**src/rtl/vga_sync_timing_detector_640x480_60hz.sv**
```systemverilog
// Receive-side 640x480@60Hz sync checker: validates line/frame periods, declares lock, recovers pixel X/Y.
// Define VGA_SYNC_DET_ERRCNT_EN to add the saturating oERROR_COUNT output.
module vga_sync_timing_detector_640x480_60hz #(
    parameter int P_H_TOTAL     = 800,
    parameter int P_H_TOL       = 2,
    parameter int P_V_TOTAL     = 525,
    parameter int P_LOCK_FRAMES = 2,
    parameter int P_H_ACTIVE    = 640,
    parameter int P_V_ACTIVE    = 480
) (
    input  logic        iVGA_CLOCK,
    input  logic        inRESET,
    input  logic        iRESET_SYNC,
    input  logic        iDISP_HSYNC,
    input  logic        iDISP_VSYNC,
    input  logic        iDISP_BLANK,
    output logic        oLOCKED,
    output logic        oPIXEL_VALID,
    output logic [9:0]  oPIXEL_X,
    output logic [8:0]  oPIXEL_Y,
    output logic        oFRAME_START,
    output logic        oTIMING_ERROR
`ifdef VGA_SYNC_DET_ERRCNT_EN
    ,
    output logic [15:0] oERROR_COUNT
`endif
);
    localparam logic [1:0]  S_UNLOCK  = 2'd0;
    localparam logic [1:0]  S_ACQUIRE = 2'd1;
    localparam logic [1:0]  S_LOCKED  = 2'd2;
    localparam logic [10:0] H_MIN     = 11'(P_H_TOTAL - P_H_TOL);
    localparam logic [10:0] H_MAX     = 11'(P_H_TOTAL + P_H_TOL);
    localparam logic [9:0]  V_NOM     = 10'(P_V_TOTAL);
    localparam logic [3:0]  LOCK_N    = 4'(P_LOCK_FRAMES);
    localparam logic [9:0]  X_LIM     = 10'(P_H_ACTIVE);
    localparam logic [9:0]  Y_LIM     = 10'(P_V_ACTIVE);

    logic        r_hs_prev, r_vs_prev, r_blank_prev;
    logic [10:0] r_h_len;
    logic        r_h_armed, r_sat_q, r_line_bad_seen;
    logic [9:0]  r_v_len;
    logic [1:0]  r_state, w_state_nxt;
    logic [3:0]  r_good_cnt, w_good_nxt, w_good_inc;
    logic [9:0]  r_x_cnt, r_y_cnt;
    logic        r_row_seen;

    logic        w_hfall, w_vfall, w_h_sat, w_sync_loss, w_line_bad, w_frame_bad, w_err;
    logic [9:0]  w_v_next, w_x_cur, w_y_base, w_y_cur;
    logic        w_row_seen, w_row_start, w_in_range;

    assign w_hfall     = r_hs_prev & ~iDISP_HSYNC;
    assign w_vfall     = r_vs_prev & ~iDISP_VSYNC;
    assign w_h_sat     = (r_h_len == 11'h7FF);
    assign w_sync_loss = w_h_sat & ~r_sat_q;
    assign w_line_bad  = w_hfall & r_h_armed & ((r_h_len < H_MIN) | (r_h_len > H_MAX));
    // The line count includes an HSYNC fall coincident with the VSYNC fall.
    assign w_v_next    = r_v_len + 10'(w_hfall);
    assign w_frame_bad = w_vfall & ((w_v_next != V_NOM) | r_line_bad_seen | w_line_bad);
    assign w_err       = (r_state == S_ACQUIRE || r_state == S_LOCKED)
                         & (w_line_bad | w_frame_bad | w_sync_loss);
    assign w_good_inc  = r_good_cnt + 4'd1;

    always_comb begin
        w_state_nxt = r_state;
        w_good_nxt  = r_good_cnt;
        case (r_state)
            S_UNLOCK: begin
                if (w_vfall && !(w_h_sat && !w_hfall)) begin
                    w_state_nxt = S_ACQUIRE;
                    w_good_nxt  = '0;
                end
            end
            S_ACQUIRE: begin
                if (w_sync_loss)
                    w_state_nxt = S_UNLOCK;
                else if (w_line_bad || w_frame_bad)
                    w_good_nxt = '0;
                else if (w_vfall) begin
                    w_good_nxt = w_good_inc;
                    if (w_good_inc >= LOCK_N)
                        w_state_nxt = S_LOCKED;
                end
            end
            S_LOCKED: begin
                if (w_err)
                    w_state_nxt = S_UNLOCK;
            end
            default: w_state_nxt = S_UNLOCK;
        endcase
    end

    // Row index advances on the first active pixel of a line; Y of later pixels is one behind the count.
    assign w_x_cur     = w_hfall ? 10'd0 : r_x_cnt;
    assign w_row_seen  = w_hfall ? 1'b0 : r_row_seen;
    assign w_row_start = ~iDISP_BLANK & r_blank_prev & ~w_row_seen;
    assign w_y_base    = w_vfall ? 10'd0 : r_y_cnt;
    assign w_y_cur     = w_row_start ? w_y_base : w_y_base - 10'd1;
    assign w_in_range  = ~iDISP_BLANK & (w_x_cur < X_LIM) & (w_y_cur < Y_LIM);

    always_ff @(posedge iVGA_CLOCK or negedge inRESET) begin
        if (!inRESET) begin
            r_hs_prev <= 1'b1; r_vs_prev <= 1'b1; r_blank_prev <= 1'b1;
            r_h_len <= '0; r_h_armed <= 1'b0; r_sat_q <= 1'b0; r_line_bad_seen <= 1'b0;
            r_v_len <= '0; r_state <= S_UNLOCK; r_good_cnt <= '0;
            r_x_cnt <= '0; r_y_cnt <= '0; r_row_seen <= 1'b0;
            oLOCKED <= 1'b0; oPIXEL_VALID <= 1'b0; oPIXEL_X <= '0; oPIXEL_Y <= '0;
            oFRAME_START <= 1'b0; oTIMING_ERROR <= 1'b0;
        end else if (iRESET_SYNC) begin
            r_hs_prev <= 1'b1; r_vs_prev <= 1'b1; r_blank_prev <= 1'b1;
            r_h_len <= '0; r_h_armed <= 1'b0; r_sat_q <= 1'b0; r_line_bad_seen <= 1'b0;
            r_v_len <= '0; r_state <= S_UNLOCK; r_good_cnt <= '0;
            r_x_cnt <= '0; r_y_cnt <= '0; r_row_seen <= 1'b0;
            oLOCKED <= 1'b0; oPIXEL_VALID <= 1'b0; oPIXEL_X <= '0; oPIXEL_Y <= '0;
            oFRAME_START <= 1'b0; oTIMING_ERROR <= 1'b0;
        end else begin
            r_hs_prev    <= iDISP_HSYNC;
            r_vs_prev    <= iDISP_VSYNC;
            r_blank_prev <= iDISP_BLANK;
            if (w_hfall)       r_h_len <= 11'd1;
            else if (!w_h_sat) r_h_len <= r_h_len + 11'd1;
            r_sat_q <= w_h_sat;
            // Disarming on lock loss leaves the next (arbitrary-length) line unchecked.
            if (r_state != S_UNLOCK && w_state_nxt == S_UNLOCK) r_h_armed <= 1'b0;
            else if (w_hfall)                                  r_h_armed <= 1'b1;
            if (w_vfall)         r_line_bad_seen <= 1'b0;
            else if (w_line_bad) r_line_bad_seen <= 1'b1;
            r_v_len    <= w_vfall ? 10'd0 : w_v_next;
            r_state    <= w_state_nxt;
            r_good_cnt <= w_good_nxt;

            if (!iDISP_BLANK) r_x_cnt <= (w_x_cur == 10'h3FF) ? w_x_cur : w_x_cur + 10'd1;
            else              r_x_cnt <= w_x_cur;
            r_row_seen <= w_row_seen | w_row_start;
            if (w_row_start) r_y_cnt <= (w_y_base == 10'h3FF) ? w_y_base : w_y_base + 10'd1;
            else             r_y_cnt <= w_y_base;

            oLOCKED       <= (w_state_nxt == S_LOCKED);
            oPIXEL_VALID  <= (w_state_nxt == S_LOCKED) & w_in_range;
            if (w_in_range) begin
                oPIXEL_X <= w_x_cur;
                oPIXEL_Y <= w_y_cur[8:0];
            end
            oFRAME_START  <= w_vfall & (r_state == S_LOCKED) & (w_state_nxt == S_LOCKED);
            oTIMING_ERROR <= w_err;
        end
    end

`ifdef VGA_SYNC_DET_ERRCNT_EN
    always_ff @(posedge iVGA_CLOCK or negedge inRESET) begin
        if (!inRESET)
            oERROR_COUNT <= '0;
        else if (iRESET_SYNC)
            oERROR_COUNT <= '0;
        else if (w_err && oERROR_COUNT != 16'hFFFF)
            oERROR_COUNT <= oERROR_COUNT + 16'd1;
    end
`endif

endmodule
```
**config.mk**
```make
export PLATFORM = ihp-sg13g2
export DESIGN_NAME = vga_sync_timing_detector_640x480_60hz
export DESIGN_NICKNAME = d
export VERILOG_FILES = /design/src/rtl/vga_sync_timing_detector_640x480_60hz.sv
export SDC_FILE = /design/constraint.sdc
export NUM_CORES = 1
export LEC_CHECK = 0
export BUFFER_PORTS_ARGS = -buffer_cell sg13g2_buf_4
export CAP_MARGIN = 10
export CORE_ASPECT_RATIO = 1.1
export CORE_MARGIN = 22
export CORE_UTILIZATION = 55
export DETAILED_ROUTE_END_ITERATION = 8
export MAX_ROUTING_LAYER = Metal4
export PLACE_DENSITY = 0.85
export SLEW_MARGIN = 10
export SYNTH_ARGS = -nofsm -noshare
export SYNTH_HDL_FRONTEND = slang
export SYNTH_SLANG_ARGS = --single-unit
```
**constraint.sdc**
```tcl
create_clock -name iVGA_CLOCK -period 1.8 [get_ports iVGA_CLOCK]
set_input_delay 0.18 -clock iVGA_CLOCK [delete_from_list [all_inputs] [get_ports iVGA_CLOCK]]
set_output_delay 0.18 -clock iVGA_CLOCK [all_outputs]
set_load 0.03 [all_outputs]
```
Yosys cells after proc, flatten, opt, wreduce, memory -nomap -nowiden

Cells that the tools add are included.

Register bits after elaboration: 77
Output and inout bits: 23
Word-level logic and storage cells: 129

Add/sub/neg operators: 6
Order comparisons: 5
Equality and inequality tests: 11
Mux-type cells: 48
Bitwise gates (word level): 25
Reductions and logical operators: 15

Operator list:

| cell                                                                    | count |
|---|---|
| 10-bit two-way mux                                                      | 13 |
| 11-bit two-way mux                                                      | 3 |
| 10-bit by 1-bit adder with 10-bit output (second input constant)        | 2 |
| 10-bit == test (second input constant)                                  | 2 |
| 4-bit two-way mux                                                       | 5 |
| 9-bit two-way mux                                                       | 2 |
| 1-bit two-way mux                                                       | 16 |
| 1-bit AND                                                               | 14 |
| 2-bit two-way mux                                                       | 7 |
| 11-bit by 1-bit adder with 11-bit output (second input constant)        | 1 |
| 11-bit == test (second input constant)                                  | 1 |
| 11-bit by 10-bit > comparator with 1-bit output (second input constant) | 1 |
| 11-bit by 10-bit < comparator with 1-bit output (second input constant) | 1 |
| 10-bit by 1-bit adder with 10-bit output                                | 1 |
| 10-bit < comparator (second input constant)                             | 1 |
| 10-bit by 9-bit < comparator with 1-bit output (second input constant)  | 1 |
| 10-bit inequality test (second input constant)                          | 1 |
| 10-bit by 1-bit subtractor with 10-bit output (second input constant)   | 1 |
| 3-bit inequality test (second input constant)                           | 3 |
| 3-bit nonzero test                                                      | 3 |
| 4-bit one-hot mux with 2 select lines                                   | 1 |
| 1-bit OR                                                                | 6 |
| 2-bit one-hot mux with 3 select lines                                   | 1 |
| 1-bit NOT                                                               | 5 |
| other kinds (11)                                                        | 18 |

Longest topological paths before layout

Gate-level depths: netlist of the first run.

Word-level depth: 16
Mapped depth: 10
Mapped depth without buffers: 6

Worst setup path after synthesis of the first run

OpenSTA, ideal clock, no wires.

Path type: reg2reg
Start: reg r_v_len[4]
End: reg oPIXEL_VALID
Library setup time: 0.140 ns
Arrival time: 1.165 ns
Required time: 1.660 ns
Setup slack: 0.495 ns
Stages on the path, launching flop included: 8
Period minus slack after synthesis: 1.305 ns
Cells stage by stage: dfrbpq_1 > nand4_1 > nor4_2 > nor2_1 > a221oi_1 > buf_4 > nand3_1 > nor4_1

Cells in the longest elaborated chain, start to end: 13
Elaborated cells between the ends (all ways): 16
Those cells by class: 1 x add/sub; 2 x eq/ne; 5 x mux; 7 x bitwise; 1 x reduce/logical

RTL lines:

| item                                         | line | RTL |
|---|---|---|
| start, declared                              | 41   | `logic [9:0] r_v_len;` |
| start signal, assigned                       | 127  | `r_v_len <= w_vfall ? 10'd0 : w_v_next;` |
| 10-bit by 1-bit adder with 10-bit output (*) | 57   | `assign w_v_next = r_v_len + 10'(w_hfall);` |
| 10-bit inequality test (*)                   | 58   | `assign w_frame_bad = w_vfall & ((w_v_next != V_NOM) \| r_line_bad_seen \| w_line_bad);` |
| 1-bit OR (*) (2 in a row)                    | 58   |  |
| 1-bit AND (*)                                | 58   |  |
| 1-bit OR (2 in a row)                        | 60   | `& (w_line_bad \| w_frame_bad \| w_sync_loss);` |
| 1-bit AND                                    | 60   |  |
| 2-bit two-way mux                            | 85   | `if (w_err)` |
| 2-bit one-hot mux with 3 select lines (*)    | 66   | `case (r_state)` |
| 2-bit == test (*)                            | 138  | `oPIXEL_VALID <= (w_state_nxt == S_LOCKED) & w_in_range;` |
| 1-bit AND (*)                                | 138  |  |
| 1-bit two-way mux (*)                        | 108  | `end else if (iRESET_SYNC) begin` |
| end signal, assigned                         | 138  |  |
| end, declared                                | 18   | `output logic oPIXEL_VALID,` |

Every way passes the cells marked *; elsewhere a longest branch is shown, timed or not.
A chain may end at the register's enable or synchronous reset.

Final worst setup path of the first run

Start: in iDISP_HSYNC
End: reg oPIXEL_Y[6]

Cells in the longest elaborated chain, start to end: 9
Elaborated cells between the ends (all ways): 14
Those cells by class: 2 x order compare; 5 x mux; 6 x bitwise; 1 x reduce/logical

RTL lines:

| item                                           | line | RTL |
|---|---|---|
| start, declared                                | 14   | `input logic iDISP_HSYNC,` |
| 1-bit NOT (*)                                  | 51   | `assign w_hfall = r_hs_prev & ~iDISP_HSYNC;` |
| 1-bit AND (*)                                  | 51   |  |
| 1-bit two-way mux                              | 94   | `assign w_row_seen = w_hfall ? 1'b0 : r_row_seen;` |
| 1-bit NOT                                      | 95   | `assign w_row_start = ~iDISP_BLANK & r_blank_prev & ~w_row_seen;` |
| 1-bit AND                                      | 95   |  |
| 10-bit two-way mux                             | 97   | `assign w_y_cur = w_row_start ? w_y_base : w_y_base - 10'd1;` |
| 10-bit by 9-bit < comparator with 1-bit output | 98   | `assign w_in_range = ~iDISP_BLANK & (w_x_cur < X_LIM) & (w_y_cur < Y_LIM);` |
| 1-bit AND                                      | 98   |  |
| 2-bit nonzero test (no line)                   | -    |  |
| end signal, assigned                           | 141  | `oPIXEL_Y <= w_y_cur[8:0];` |
| end, declared                                  | 20   | `output logic [8:0] oPIXEL_Y,` |

Every way passes the cells marked *; elsewhere a longest branch is shown, timed or not. The select of a mux whose other input is x is not followed.

==> results of run 1 <==
cell type report:
class | count | area, um^2 | area share
Timing Repair Buffer | 74 | 782 | 0.0946
Clock buffer | 17 | 392 | 0.0474
Clock inverter | 4 | 21.8 | 0.00263
Inverter | 15 | 81.6 | 0.00987
Multi-Input combinational cell | 340 | 3270 | 0.395
Sequential cell | 76 | 3720 | 0.450
state kept, by name, summed over array words and instances, names as in the netlist, 4 cells and up:
register	flops
r_h_len	11
oPIXEL_X	10
r_v_len	10
r_x_cnt	10
r_y_cnt	10
oPIXEL_Y	9
r_good_cnt	4
worst min-delay path by stage:
stage	start	to	slack [ns]	cells after the start
2_1_floorplan	iDISP_HSYNC	r_hs_prev$_DFF_PN1_	0.24	1
3_3_place_gp	r_line_bad_seen$_DFFE_PN0P_	r_line_bad_seen$_DFFE_PN0P_	0.28	2
3_5_place_dp	r_line_bad_seen$_DFFE_PN0P_	r_line_bad_seen$_DFFE_PN0P_	0.28	2
4_1_cts	inRESET	r_x_cnt[7]$_DFF_PN0_	0.03	1
5_1_grt	inRESET	r_x_cnt[7]$_DFF_PN0_	0.02	1
6_report	inRESET	r_x_cnt[7]$_DFF_PN0_	0.03	1
kinds of logic (layout without fill, tap and decap cells):
family | after synthesis | after routing | share of synthesized area
buffers and inverters | 46 | 110 | 0.0498
DFF | 76 | 76 | 0.506
muxes | 1 | 1 | 0.00247
xor gates and xnor gates | 33 | 33 | 0.0651
and+or+nand+nor | 236 | 236 | 0.284
AOI/OAI and AO/OA | 70 | 70 | 0.0932
synth_stat cells, types with 6 or more instances:
| cell | n |
|---|---|
| and2_1 | 14 |
| nand3_1 | 25 |
| nor3_1 | 25 |
| buf_1 | 21 |
| xor2_1 | 13 |
| nor4_1 | 6 |
| o21ai_1 | 15 |
| nand4_1 | 18 |
| a221oi_1 | 6 |
| inv_1 | 15 |
| nand2_1 | 57 |
| nand2b_1 | 7 |
| xnor2_1 | 20 |
| a21oi_1 | 43 |
| nor2_1 | 54 |
| dfrbpq_1 | 76 |
cell usage in the layout, fill, tap and decap left out:
cell and n:
and4_1 5, mux2_1 1, xnor2_1 20, nand2_2 1, nand3_1 25, o21ai_1 15
a21o_1 4, nor4_1 6, buf_8 16, nor4_2 1, dlygate4sd3_1 3, or3_1 3
nand2b_1 7, or2_1 5, and2_1 14, nand4_1 18, nand2_1 57, nor3_1 25
and3_1 2, nor3_2 1, buf_4 31, dfrbpq_1 76, inv_1 19, or4_1 4
nor2b_1 4, xor2_1 13, nor2_1 54, a22oi_1 2, a221oi_1 6, a21oi_1 43
buf_1 41, nand3b_1 4
per-stage QoR:
step                      area, um^2  setup WS [ns]  total power, mW  cells  hold WS [ns]
after floorplan                 7360          0.495             2.52    462         0.236
after global placement          7790          0.283             2.60    501         0.283
after detailed placement        7790          0.189             2.61    501         0.282
after CTS                       8260          0.136             3.73    525        0.0321
after global routing            8270         0.0300             3.82    526        0.0164
final                           8270          0.135             3.71    526        0.0324
power groups by stage:
stage               sequential, mW  clock (mW)  combinational [mW]
floorplan                     2.38           0               0.134
finish                        2.35        1.11               0.246
global route                  2.35        1.20               0.274
detailed placement            2.37           0               0.239
global placement              2.37           0               0.233
CTS                           2.35        1.14               0.245
per-layer routing:
layer | global-route usage | wire length, um | vias up
Metal4 | 0 | 557 | 0
Metal5 | - | 0 | -
Metal1 | - | - | 1768
Metal2 | 0.195 | 6780 | 1584
Metal3 | 0.0999 | 5060 | 101
repair_timing:
| item | CTS | global route |
|---|---|---|
| setup buffers | 0 | 1 |
| hold endpoints to repair | 3 | 0 |
| hold buffers | 3 | 0 |
| endpoints found under the setup margin | 0 | 9 |
==> flow_summary_export.csv, run 1 <==
group,metric,value,unit
placed_design,gp_congestion,0.625,
placed_design,io_buffers,28,
power_and_ir_drop,switching_share,0.165,
timing,final.setup_skew,0.00562,ns
outcome,outcome,"finished, violations left",
detailed_routing,vias_per_cell,6.56,
worst_setup_path,cp_num_buf_inv,4,
min_path,hold_path_class,"input port to asynchronous set/reset pin",
timing,tns,0,ns
timing,period_needed,1.67,ns
die,io_pins,29,
die,initial_utilization,0.571,
global_routing,gr-total-overflow,0,
power_and_ir_drop,p_int,3.09,mW
clocking,cts_buffers,17,
power_and_ir_drop,ir_drop,6.68,mV
power_and_ir_drop,pwr-share-seq,0.633,
worst_setup_path,path_cells,"dlygate4sd3_1 > buf_4 > o21ai_1 > nand2_1 > nand2_1 > and4_1 > buf_1 > buf_1 > nor2_1 > nor3_1",
global_routing,grt_pass1_wl,20600,um
worst_setup_path,worstRegToRegCells,7,
finish,nets,530,
logic_synthesis,ys_types,32,
timing,maxSlewHeadroom,0.858,
worst_setup_path,setup.worst_path.end_class,"flop",
job,maxCapViolations,0,
worst_setup_path,cp.arrival,1.86,ns
worst_setup_path,slowest_delay,0.37,ns
global_routing,grt_max_degree,17,
placed_design,dp_hpwl,9560,um
logic_synthesis,avgSynthCellArea,15.9,um^2
die,die-area,25500,um^2
finish,n_fill_cell,621,
clocking,cts_resized,0,
clocking,cts_tree,"built",
timing,fin_crit_sh,0.925,
timing,setup-violations-final,0,
detailed_routing,num_vias,3453,
clocking,cts.clk_slew.worst_paths,0.03,ns
detailed_routing,drtIter0Drc,186,
worst_setup_path,cp_max_fo,8,
detailed_routing,routed_wl,12400,um
finish,syn2layout_area_growth,12.4,%
timing,fmax,0.601,GHz
detailed_routing,ant_nets,0,
global_routing,grt_pass1_vias,3470,
worst_setup_path,start_kind,"input port",
die,design.core.area,12900,um^2
worst_setup_path,r2r-end,"r_h_len[5]$_DFFE_PN0P_",
finish,utilization,0.642,
die,die_h,165,um
global_routing,gr-usage-all-layers,0.0983,
detailed_routing,wl_per_cell,23.6,um
global_routing,antenna_found_initial,0,
logic_synthesis,ys_seq_elements,76,
power_and_ir_drop,p_per_area,448,nW/um^2
timing,hold_viol_final,0,
detailed_routing,drc,0,
detailed_routing,drtPass1Iterations,4,
timing,drv_slew,0,
worst_setup_path,criticalPathCategory,"input port to flop",
clocking,clock_latency,0.34,ns
clocking,numClockSinks,76,
finish,drive_gt1_frac,0.0951,
logic_synthesis,synthTopCellsByArea,"dfrbpq_1, nand2_1, nor2_1, a21oi_1, xnor2_1",
logic_synthesis,synth_warnings,1,
worst_setup_path,cp.depth,10,
worst_setup_path,endpoint,"oPIXEL_Y[6]$_DFFE_PN0P_",
worst_setup_path,rrSetupSlack,0.25,ns
worst_setup_path,rr_startpoint,"r_h_len[3]$_DFFE_PN0P_",
power_and_ir_drop,pwr-share-comb,0.066,
outcome,violations,"max-fanout violations",
die,row_count,31,
worst_setup_path,cp.required,2.00,ns
logic_synthesis,syn-num-nets,468,
finish,num_antenna_cells,0,
power_and_ir_drop,leakagePower,337,nW
clocking,cts_max_level,4,
clocking,ctsLongestPathBuffers,2,
timing,rsz0062_at_grt,"false",
logic_synthesis,synth_top_area_cell,"dfrbpq_1",
worst_setup_path,cp_slowest_cell,"dlygate4sd3_1",
logic_synthesis,ys_seq_area_frac,0.506,
worst_setup_path,cp_top_family,"buffers and inverters",
power_and_ir_drop,p_sw,612,uW
die,tap_cells,0,
logic_synthesis,yosysTopAreaCellShare,0.506,
die,die_w,154,um
logic_synthesis,synthFlopType,"dfrbpq_1",
timing,worst_pin_slew,0.355,ns
logic_synthesis,syn_area,7360,um^2
power_and_ir_drop,p_clk_frac,0.300,
clocking,cts-root-buf,"buf_4",
timing,drv_fanout,1,
logic_synthesis,syn-instance-count,462,
worst_setup_path,critPathLaunch,"iDISP_HSYNC",
Note: power is estimated with default switching activity, not from simulation.
==> run 2, diff against run 1 <==
CORE_UTILIZATION = 45   (was 55)
PLACE_DENSITY = 0.73   (was 0.85)
==> flow_summary_export.csv, run 2 (synthesized netlist as in run 1, its figures left out) <==
group,metric,value,unit
finish,largest_reg_flops,11,
detailed_routing,drc,0,
worst_setup_path,cp_top_family,"simple AND/OR/NAND/NOR gates",
global_routing,gr-total-overflow,0,
global_routing,grt_pass1_wl,20400,um
finish,ff_latch_area,3720,um^2
placed_design,gp_congestion,0.617,
detailed_routing,drtIter0Drc,175,
timing,rsz0062_at_grt,"false",
worst_setup_path,cp.arrival,1.82,ns
timing,drv_fanout,1,
finish,num_antenna_cells,0,
placed_design,place_inst,500,
clocking,cts_buffers,17,
finish,syn2layout_area_growth,12.0,%
die,row_count,35,
die,initial_utilization,0.458,
global_routing,antenna_found_initial,0,
outcome,violations,"max-fanout violations",
clocking,cts.clk_slew.worst_paths,0.03,ns
detailed_routing,metal4_length,374,um
placed_design,io_buffers,28,
detailed_routing,route.metal3.wl,5410,um
clocking,holdBufCountCts,3,
detailed_routing,wl_metal2,6760,um
finish,n_fill_cell,915,
clocking,cts_resized,0,
timing,fmax,0.621,GHz
clocking,cts_tree,"built",
placed_design,dp_hpwl,9660,um
die,die_w,166,um
worst_setup_path,cp_slowest_cell,"dlygate4sd3_1",
timing,final.setup_skew,0.00483,ns
finish,multi_input_area,3270,um^2
finish,largest_register,"r_h_len",
power_and_ir_drop,ir_drop,5.75,mV
die,die_h,178,um
clocking,numClockSinks,76,
clocking,cts_max_level,4,
worst_setup_path,path_cells,"dlygate4sd3_1 > buf_4 > o21ai_1 > nand2_1 > nand2_1 > and4_1 > buf_1 > nand3_1 > a21oi_1",
worst_setup_path,setup.worst_path.end_class,"flop",
detailed_routing,drtPass1Iterations,4,
power_and_ir_drop,leakagePower,529,nW
worst_setup_path,criticalPathCategory,"input port to flop",
timing,drv_slew,0,
timing,tns,0,ns
worst_setup_path,cpMostUsedCell,"nand2_1",
global_routing,grt_pass1_vias,3418,
clocking,cts_setup_buffers,0,
global_routing,gr-usage-all-layers,0.0826,
job,maxCapViolations,0,
finish,fin_cells,524,
global_routing,grt_max_degree,17,
worst_setup_path,start_kind,"input port",
worst_setup_path,slowest_delay,0.37,ns
detailed_routing,wl_per_cell,23.9,um
timing,holdWs,0.112,ns
finish,nets,528,
worst_setup_path,cp_max_fo,8,
timing,worst_pin_slew,0.297,ns
min_path,hold_path_class,"input port to flop",
clocking,cts-root-buf,"buf_4",
detailed_routing,vias_per_cell,6.48,
power_and_ir_drop,p_per_area,450,nW/um^2
timing,period_needed,1.61,ns
finish,final_common_cell,"dfrbpq_1",
detailed_routing,routed_wl,12500,um
die,tap_cells,0,
timing,hold_viol_final,0,
worst_setup_path,cp.required,2.01,ns
timing,fin_crit_sh,0.895,
detailed_routing,top_layer,"Metal4",
timing,maxSlewHeadroom,0.881,
finish,layout_common_cells,"dfrbpq_1, nand2_1, nor2_1",
timing,setup-violations-final,0,
die,die-area,29600,um^2
worst_setup_path,cp_num_buf_inv,3,
die,design.core.area,16100,um^2
clocking,clock_latency,0.34,ns
outcome,outcome,"finished, violations left",
clocking,ctsLongestPathBuffers,2,
detailed_routing,num_vias,3398,
die,io_pins,29,
detailed_routing,ant_nets,0,
finish,drive_gt1_frac,0.0916,
[run 2: cell count changes in the layout (fill, tap and decap cells not counted)]
cell / change
buf_4: -2
[run 2: tightest hold or removal path, delay by kind of cell]
family | cells | cell delay (ns)
buffers and inverters | 2 | 0.15
AND/OR/NAND/NOR | 1 | 0.09
[run 2: stage by stage]
stage / setup WS (ns) / total power [mW] / instance area [um^2] / utilization
2_1_floorplan: 0.495 / 2.52 / 7360 / -
5_1_grt: 0.101 / 3.82 / 8240 / 0.513
4_1_cts: 0.225 / 3.73 / 8240 / 0.513
3_5_place_dp: 0.273 / 2.61 / 7780 / 0.484
6_report: 0.190 / 3.71 / 8240 / 0.513
3_3_place_gp: 0.328 / 2.61 / 7780 / 0.484
[run 2: final timing paths]
kind / start / to / slack [ns] / depth (start not counted)
worst min register to register: r_line_bad_seen$_DFFE_PN0P_ / r_line_bad_seen$_DFFE_PN0P_ / 0.30 / 2
min in group asynchronous: inRESET / r_v_len[3]$_DFF_PN0_ / 0.26 / 2
max in group asynchronous: inRESET / r_sat_q$_DFF_PN0_ / 1.22 / 3
worst max-delay path: iDISP_HSYNC / oPIXEL_X[1]$_DFFE_PN0P_ / 0.19 / 9
worst max register to register: r_y_cnt[3]$_DFF_PN0_ / oPIXEL_X[1]$_DFFE_PN0P_ / 0.24 / 8
worst min-delay path: iRESET_SYNC / r_x_cnt[5]$_DFF_PN0_ / 0.11 / 3
[run 2: power by group]
| group | total (mW) | switching (mW) | internal (mW) |
|---|---|---|---|
| combinational | 0.244 | 0.159 | 0.0851 |
| clock | 1.11 | 0.438 | 0.676 |
| sequential | 2.35 | 0.0182 | 2.33 |
[run 2: layer usage]
metal / global-route usage / vias up
Metal3: 0.0908 / 66
Metal5: - / -
Metal1: - / 1765
Metal4: 0.00219 / 0
Metal2: 0.152 / 1567
[run 2: final cells by class]
cell class | instances | share of cell area
multi-input combinational | 340 | 0.397
clock inverter | 4 | 0.00264
clock buffer | 17 | 0.0476
sequential | 76 | 0.452
timing repair buffer | 72 | 0.0914
inverter | 15 | 0.00991
